<file path="config.mk">
export PLATFORM = asap7
export DESIGN_NAME = hazard_ctrl
export DESIGN_NICKNAME = d
export VERILOG_FILES = /design/src/rtl/hazard_ctrl.sv
export SDC_FILE = /design/constraint.sdc
export NUM_CORES = 1
export LEC_CHECK = 0
export BUFFER_PORTS_ARGS = -buffer_cell BUFx2_ASAP7_75t_R
export CAP_MARGIN = 20
export CORE_MARGIN = 2
export CORE_UTILIZATION = 48
export CORNER = WC
export DETAILED_ROUTE_END_ITERATION = 8
export MAX_ROUTING_LAYER = M5
export PLACE_DENSITY = 0.8
export SETUP_SLACK_MARGIN = 30.0
export SLEW_MARGIN = 40
export SYNTH_ARGS = -nofsm -noshare
export SYNTH_HDL_FRONTEND = slang
export SYNTH_SLANG_ARGS = --single-unit
</file>
<file path="constraint.sdc">
# times in ps, capacitances in fF
create_clock -name clk -period 580 [get_ports clk]
set_clock_uncertainty 20 [all_clocks]
set_input_delay 58 -clock clk [delete_from_list [all_inputs] [get_ports clk]]
set_output_delay 58 -clock clk [all_outputs]
set_load 1 [all_outputs]
</file>
<file path="src/rtl/hazard_ctrl.sv">
// Stall/flush sequencer for a 5-stage pipeline: load-use interlock, EX redirect
// flushes, data-memory wait freezing, stall-cycle counter and memory timeout pulse.
module hazard_ctrl #(
  parameter logic [1:0]  WD_SEL_MEM  = 2'b01,
  parameter int unsigned MEM_TIMEOUT = 16,
  parameter int unsigned CNT_W       = 32
) (
  input  logic             clk,
  input  logic             rst_n,
  input  logic [4:0]       rs1_id_i,
  input  logic [4:0]       rs2_id_i,
  input  logic             rs1_used_id_i,
  input  logic             rs2_used_id_i,
  input  logic [4:0]       wr_ex_i,
  input  logic             rf_we_ex_i,
  input  logic [1:0]       wd_sel_ex_i,
  input  logic             instr_valid_ex_i,
  input  logic             redirect_ex_i,
  input  logic             dmem_req_mem_i,
  input  logic             dmem_ready_i,
  output logic             stall_if_o,
  output logic             stall_id_o,
  output logic             stall_ex_o,
  output logic             stall_mem_o,
  output logic             flush_id_o,
  output logic             flush_ex_o,
  output logic             flush_wb_o,
  output logic             err_timeout_o,
  output logic [CNT_W-1:0] perf_stall_cnt_o
);

  localparam int unsigned     WC_W   = $clog2(MEM_TIMEOUT + 1);
  localparam logic [WC_W-1:0] WC_MAX = WC_W'(MEM_TIMEOUT);
  localparam logic [WC_W-1:0] WC_ERR = WC_W'(MEM_TIMEOUT - 2);

  typedef enum logic [0:0] {
    RUN      = 1'b0,
    MEM_WAIT = 1'b1
  } state_t;

  state_t            state_r, state_nxt_s;
  logic [WC_W-1:0]   wait_cnt_r, wait_cnt_nxt_s;
  logic              err_timeout_r, err_set_s;
  logic [CNT_W-1:0]  perf_cnt_r;
  logic              mem_wait_s, load_use_s;
  logic              stall_if_s, stall_id_s, stall_ex_s, stall_mem_s;
  logic              flush_id_s, flush_ex_s, flush_wb_s;

  function automatic logic src_hit(input logic used, input logic [4:0] rs, input logic [4:0] wr);
    return used && (rs == wr);
  endfunction

  assign load_use_s = instr_valid_ex_i && rf_we_ex_i && (wd_sel_ex_i == WD_SEL_MEM) &&
                      (wr_ex_i != 5'd0) &&
                      (src_hit(rs1_used_id_i, rs1_id_i, wr_ex_i) ||
                       src_hit(rs2_used_id_i, rs2_id_i, wr_ex_i));

  // Next state, wait counter and stall/flush decode in priority order
  always_comb begin
    mem_wait_s     = 1'b0;
    state_nxt_s    = state_r;
    wait_cnt_nxt_s = {WC_W{1'b0}};
    err_set_s      = 1'b0;
    stall_if_s     = 1'b0;
    stall_id_s     = 1'b0;
    stall_ex_s     = 1'b0;
    stall_mem_s    = 1'b0;
    flush_id_s     = 1'b0;
    flush_ex_s     = 1'b0;
    flush_wb_s     = 1'b0;

    // Once waiting, only ready matters; the ready cycle itself behaves as RUN
    case (state_r)
      RUN: begin
        mem_wait_s = dmem_req_mem_i && !dmem_ready_i;
      end
      MEM_WAIT: begin
        mem_wait_s = !dmem_ready_i;
        if (mem_wait_s) begin
          wait_cnt_nxt_s = (wait_cnt_r == WC_MAX) ? WC_MAX : wait_cnt_r + {{(WC_W-1){1'b0}}, 1'b1};
          err_set_s      = (wait_cnt_r == WC_ERR);
        end else begin
          wait_cnt_nxt_s = {WC_W{1'b0}};
        end
      end
      default: begin
        mem_wait_s = 1'b0;
      end
    endcase

    state_nxt_s = mem_wait_s ? MEM_WAIT : RUN;

    if (mem_wait_s) begin
      stall_if_s  = 1'b1;
      stall_id_s  = 1'b1;
      stall_ex_s  = 1'b1;
      stall_mem_s = 1'b1;
      flush_wb_s  = 1'b1;
    end else if (redirect_ex_i) begin
      flush_id_s  = 1'b1;
      flush_ex_s  = 1'b1;
    end else if (load_use_s) begin
      stall_if_s  = 1'b1;
      stall_id_s  = 1'b1;
      flush_ex_s  = 1'b1;
    end else begin
      stall_if_s  = 1'b0;
    end
  end

  // State, wait counter, timeout pulse and stall-cycle counter registers
  always_ff @(posedge clk or negedge rst_n) begin
    if (!rst_n) begin
      state_r       <= RUN;
      wait_cnt_r    <= {WC_W{1'b0}};
      err_timeout_r <= 1'b0;
      perf_cnt_r    <= {CNT_W{1'b0}};
    end else begin
      state_r       <= state_nxt_s;
      wait_cnt_r    <= wait_cnt_nxt_s;
      err_timeout_r <= err_set_s;
      if (stall_if_s) begin
        perf_cnt_r <= perf_cnt_r + {{(CNT_W-1){1'b0}}, 1'b1};
      end else begin
        perf_cnt_r <= perf_cnt_r;
      end
    end
  end

  // Combinational controls are forced low while reset is asserted
  assign stall_if_o       = stall_if_s  && rst_n;
  assign stall_id_o       = stall_id_s  && rst_n;
  assign stall_ex_o       = stall_ex_s  && rst_n;
  assign stall_mem_o      = stall_mem_s && rst_n;
  assign flush_id_o       = flush_id_s  && rst_n;
  assign flush_ex_o       = flush_ex_s  && rst_n;
  assign flush_wb_o       = flush_wb_s  && rst_n;
  assign err_timeout_o    = err_timeout_r;
  assign perf_stall_cnt_o = perf_cnt_r;

endmodule
</file>
==> results.md, run 1 <==
- Chip Width: ~12 um
- Mapped cell area: 30.76 sq um
- First-pass GRT wire length: between 1000 and 1500 um
- Pins Over Slew Limit: 0
- Placed cells: between 300 and 400
- Most used DFF post-synth: DFFASRHQNx1
- Avg Cell Area, Syn: between 0.15 and 0.2 sq um
- Clock buffer count from CTS: 5
- Yosys cell types: 22
- Final hold vios: 0
- Critical Path RT: 616 ps
- Initial drt markers: 71
- GP Congestion: between 0.5 and 0.6
- CTS resizes: 0
- Ranking of synthesized cells by area: DFFASRHQNx1 (48%), XNOR2x2 (16%), INVx1 (5.8%), OR3x1 (5.1%), OR4x1 (4.6%)
- Reg area: 14.78 sq um
- CTS tree: built
- Final setup violating endpoints: 0
- Total of max-cap violations: 0
- Synth top cells by count: INVx1 (41), DFFASRHQNx1 (39), XNOR2x2 (31)
- Net count, final: 346
- Share of layout cells above drive strength 1: between 40% and 50%
- Mapped Cells: about 200
- WS Path Type: flip-flop to flip-flop
- CP arrival: ~570 ps
- Non-filler cells, final: about 380
- YS warnings: 1
- Crit. End Element: flip-flop
- Critical Path Start Type: flip-flop
- Yosys top cell area share: about half
- 1st-pass router iterations: 2
- Core area: about 62 sq um
- Vias in the first global route: around 2200
- Post-DP HPWL: ~520 um
- FP Rows: 29
- CTS sink count: 39
- DRC viols: 0
- Outcome: finished clean
- H-tree Lvls: 2
- IO Port Bufs: 65
- Wirelength per Cell: 1.673 um
- Initial core utilization: between 40% and 50%
- Minimum clock period: about 540 ps
- Max frequency: about 1900 MHz
- Register area share after synthesis: about 48%
- Diode count: 0
- Top Ports: 66
- Hold WC Path Type: input pin to asynchronous set/reset pin
- CP max FO: 7
- Worst relative slew slack: between 50 and 60%
- Overall die height: around 12 um
- Largest area contributor in the netlist: DFFASRHQNx1
- Multi-input gate area: between 10 and 15 sq um
- Die area: roughly 140 sq um
- Final Core Density: approximately 64%
- Skew-Pair Late Insertion Delay: between 70 and 80 ps
- Peak supply drop: between 1 and 1.5 mV
- Pin slew with the least headroom to its limit: 146.9 ps
- Root Driver: BUFx2
- Largest net degree at the start of global routing: 34
- Period Utilization, post-route: a little over 90%
- RSZ-0062 raised after global routing: yes
- Clock Path Buffers: 2
- Leakage power: about 350 nW
- Filler cell count in the final layout: around 360
- Via count: 2166
- Most common cell in the netlist: INVx1
- Register bit total from synthesis: 39
- Power Density: ~4000 nW/um^2
- WL final: 634 um
- Routed Antenna Nets: 0
- Post-synth ARST share: 100.0%
- Worst-path clk slew: roughly 57 ps
- GR Util All Layers: under 10%
- Congestion Overflow GR: 0
- Vias per cell: around 5.7
- P&R area growth vs syn: 30.09%
-- cells in the final DEF, fill, tap and decap left out --
| cell type | count |
|---|---|
| OR5x1 | 6 |
| OR4x1 | 14 |
| OAI21x1 | 8 |
| AO21x1 | 2 |
| NAND2x1 | 1 |
| OR2x2 | 3 |
| TIEHIx1 | 39 |
| AND5x1 | 1 |
| DFFASRHQNx1 | 39 |
| OR3x1 | 18 |
| BUFx6f | 2 |
| AO32x1 | 1 |
| AOI21x1 | 2 |
| BUFx3 | 1 |
| BUFx2 | 81 |
| XOR2x2 | 1 |
| AND2x2 | 12 |
| INVx1 | 41 |
| XNOR2x1 | 4 |
| XNOR2x2 | 31 |
| INVx3 | 2 |
| AND3x1 | 5 |
| AND4x1 | 4 |
| NOR2x1 | 3 |
-- flip-flops by register name, indices dropped and copies added, names as in the netlist --
register	flops
err_timeout_o	1
state_r	1
perf_stall_cnt_o	32
wait_cnt_r	5
-- timing repair --
item	in CTS	in global routing
hold buffers	3	0
endpoints found under the setup margin	0	3
hold endpoints to repair	7	0
setup buffers	0	2
-- per-stage QoR --
step	total power [mW]	setup TNS (ps)	hold slack (ps)	setup slack (ps)	area (sq um)
after floorplan	0.1101	-14.19	9.752	-7.892	32.43
after global placement	0.1321	0	47.37	48.78	39.06
after detailed placement	0.1331	0	48.39	44.13	39.07
after CTS	0.1621	0	9.183	39.18	39.88
after global routing	0.1698	0	8.878	26.96	40.02
final	0.1618	0	7.924	43.38	40.02
-- worst paths after layout --
kind | from | to | slack, ps | cells past startpoint
setup / recovery | perf_stall_cnt_o[2]$_DFFE_PN0P_ | perf_stall_cnt_o[22]$_DFFE_PN0P_ | 43 | 7
hold / removal | rst_n | perf_stall_cnt_o[29]$_DFFE_PN0P_ | 8 | 3
setup reg to reg | perf_stall_cnt_o[2]$_DFFE_PN0P_ | perf_stall_cnt_o[22]$_DFFE_PN0P_ | 43 | 7
hold reg to reg | perf_stall_cnt_o[21]$_DFFE_PN0P_ | perf_stall_cnt_o[21]$_DFFE_PN0P_ | 77 | 1
max in group asynchronous | rst_n | perf_stall_cnt_o[3]$_DFFE_PN0P_ | 450 | 3
min in group clk | dmem_req_mem_i | state_r$_DFF_PN0_ | 12 | 4
-- report_power, final --
| part | leakage, nW | internal (mW) | switching (mW) |
|---|---|---|---|
| Clock | 7.78 | 0.00939 | 0.0201 |
| Combinational | 248 | 0.0326 | 0.0269 |
| Sequential | 93.5 | 0.0647 | 0.00783 |
| Total | 349 | 0.107 | 0.0548 |
-- critical path, cell delays in order (launching register included) --
cell	delay (ps)
DFFASRHQNx1	113
OR5x1	76
BUFx2	45
OR4x1	68
OR4x1	72
OR3x1	53
NOR2x1	27
XNOR2x2	40
-- final cells by class --
| type | count | area share (%) |
|---|---|---|
| tie cells | 39 | 4.262 |
| multi-input cells | 116 | 34.03 |
| repair buffers | 78 | 14.61 |
| clock inverters | 2 | 0.3643 |
| flip-flops and latches | 39 | 36.94 |
| inverters | 41 | 4.481 |
| clock buffers | 6 | 1.093 |
| well taps | 58 | 4.226 |
-- routing by layer --
layer,vias to the layer above,track usage (%),wire length [um]
M6,0,-,0
M5,0,3.602,66
M2,1163,9.949,205
M1,844,-,-
M4,49,2.402,54
M7,-,-,0
M3,110,11.05,307
-- cell families (layout without fill, tap and decap cells) --
family          Yosys count  after routing  share of synthesized area, %
other cells               1             39                        0.1422
xor+xnor                 36             36                         18.96
compound gates           13             13                         4.739
simple gates             67             67                         20.57
flops                    39             39                         48.06
buf+inv                  48            127                         7.536
Power figures use the tool's default switching activity.
==> run 2, diff against run 1 <==
RECOVER_POWER = 50   (was not set)
==> run 2 against run 1 <==
Effect of this change: register-to-register slack about the same; sequential share of layout area is essentially flat; sequential power about the same; non-clock buffer count is the same; combinational power barely moved; die area stayed put; critical endpoint unchanged; largest power group unchanged.
==> results.md, run 2 (synthesis results as in run 1) <==
- Initial drt markers: slightly above 70
- Final setup violating endpoints: 0
- Initial core utilization: between 40% and 50%
- Cell family with most CP delay: simple AND/OR/NAND/NOR gates
- P&R area growth vs syn: 30.05%
- Top Ports: between 60 and 70
- 1st-pass router iterations: 2
- Clock power frac: about 18%
- Worst relative slew slack: 32.87%
- Wirelength per Cell: approximately 1.7 um
- Most frequent cells in the layout: BUFx2 (82), INVx1 (41), DFFASRHQNx1 (39), TIEHIx1 (39), XNOR2x2 (31)
- Peak supply drop: about 1.3 mV
- Via count: roughly 2200
- Placed cells: between 300 and 400
- Worst R2R Path Depth: 7
- Vias in the first global route: between 2000 and 2500
- GP Congestion: between 0.5 and 0.6
- Wire length on M2: just over 200 um
- Share of layout cells above drive strength 1: 41.43%
- Filler cell count in the final layout: between 300 and 400
- Pin slew with the least headroom to its limit: 214.8 ps
- CP Buf/Inv Count: 1
- CTS tree: built
- CP arrival: between 500 and 600 ps
- Die area: 144.1 sq um
- Post-DP HPWL: around 520 um
- Clock Path Buffers: 2
- Hold WC Path Type: input pin to asynchronous set/reset pin
- FF-to-FF End: perf_stall_cnt_o[22]$_DFFE_PN0P_
- Critical Path RT: ~620 ps
- Chip Width: between 10 and 15 um
- Power Density: 4045 nW/um^2
- Max reg flops: 32
- Total of max-cap violations: 0
- Net count, final: roughly 350
- Root Driver: BUFx2
- H-tree Lvls: 2
- DRC viols: 0
- Slowest Stage Delay on Critical Path: 113 ps
- Skew-Pair Late Insertion Delay: ~80 ps
- Leakage power: about 350 nW
- Multi-input gate area: approximately 14 sq um
- Period Utilization, post-route: about 90%
- Worst-path clk slew: 57 ps
- Most common cell after layout, fill and taps aside: BUFx2
- WL final: around 630 um
- Crit-path cells: OR5x1 -> BUFx2 -> OR4x1 -> OR4x1 -> OR3x1 -> NOR2x1 -> XNOR2x2
- Core area: between 60 and 70 sq um
- Crit. End Element: flip-flop
- Net Sw Frac: about a third
- First-pass GRT wire length: between 1000 and 1500 um
- Pins Over Slew Limit: 0
- RSZ-0062 raised after global routing: yes
- Worst r2r src: perf_stall_cnt_o[2]$_DFFE_PN0P_
- FP Rows: 29
- Combinational power share: 36.9%
- Non-filler cells, final: between 300 and 400
- WL M4: 55 um
- Pwr Total: about 0.16 mW
- WS Path Type: flip-flop to flip-flop
- CP max FO: 7
- Reg area: 14.78 sq um
- IO Port Bufs: between 60 and 70
- Routed Antenna Nets: 0
- Most numerous cell on the critical path: OR4x1
- Switch Pwr: approximately 0.055 mW
- Clock buffer count from CTS: 5
- Max frequency: 1864 MHz
- Minimum clock period: roughly 540 ps
- Overall die height: about 12 um
- Diode count: 0
- Critical Path Start Type: flip-flop
- CTS resizes: 0
- Congestion Overflow GR: 0
- Internal Dissipation: 0.1066 mW
- Vias per cell: 5.720
- CTS sink count: 39
- Flop pwr share: 44.9%
- R2R Setup Slk: around 43 ps
- Critical-path top delay cell: DFFASRHQNx1
- Outcome: finished clean
- GR Util All Layers: slightly above 7%
- WL M3: a little over 300 um
- Largest net degree at the start of global routing: 34
- Final hold vios: 0
-- run 2: per-stage QoR --
step           instance area, sq um  setup WS [ps]  setup TNS (ps)  util, %  hold WS, ps
2_1_floorplan                 32.43         -7.892          -14.19        -        9.752
3_3_place_gp                  39.06          48.78               0    62.84        47.37
3_5_place_dp                  39.07          44.13               0    62.87        48.39
4_1_cts                       39.88          39.18               0    64.16        9.183
5_1_grt                       40.01          26.96               0    64.37        8.590
6_report                      40.01          43.38               0    64.37        7.615
-- run 2: power by group through the flow --
stage	Clock, mW	Sequential [mW]	Combinational, mW
finish	0.0295	0.0726	0.0597
global route	0.0321	0.0735	0.0642
CTS	0.0299	0.0727	0.0595
detailed placement	0	0.0742	0.0589
global placement	0	0.0737	0.0585
floorplan	0	0.0755	0.0346
-- run 2: tightest hold or removal path, stage by stage --
cell and delay [ps]:
BUFx2 19, BUFx2 36, BUFx2 47
-- run 2: timing repair --
item	in CTS	in global routing
hold endpoints to repair	7	0
setup buffers	0	2
setup endpoints to repair	0	3
hold buffers	3	0
-- run 2: routing by layer --
metal	share of wire (%)	global-route usage, %	up-vias
M3	49	11.05	110
M7	0	-	-
M1	-	-	844
M5	10	3.602	0
M4	8.7	2.402	49
M2	32	9.949	1165
M6	0	-	0
-- run 2: layout make-up --
cell class | count | share of cell area (%)
flip-flops and latches | 39 | 36.95
multi-input cells | 116 | 34.04
repair buffers | 78 | 14.58
inverters | 41 | 4.483
tie cells | 39 | 4.264
well taps | 58 | 4.227
clock buffers | 6 | 1.093
clock inverters | 2 | 0.3644
-- run 2: worst max-delay path by stage --
stage                                       end                             from  depth (start not counted)
2_1_floorplan  perf_stall_cnt_o[31]$_DFFE_PN0P_  perf_stall_cnt_o[0]$_DFFE_PN0P_                          7
3_3_place_gp   perf_stall_cnt_o[31]$_DFFE_PN0P_  perf_stall_cnt_o[6]$_DFFE_PN0P_                          6
3_5_place_dp   perf_stall_cnt_o[31]$_DFFE_PN0P_  perf_stall_cnt_o[6]$_DFFE_PN0P_                          6
4_1_cts        perf_stall_cnt_o[31]$_DFFE_PN0P_  perf_stall_cnt_o[6]$_DFFE_PN0P_                          6
5_1_grt        perf_stall_cnt_o[22]$_DFFE_PN0P_  perf_stall_cnt_o[2]$_DFFE_PN0P_                          7
6_report       perf_stall_cnt_o[22]$_DFFE_PN0P_  perf_stall_cnt_o[2]$_DFFE_PN0P_                          7
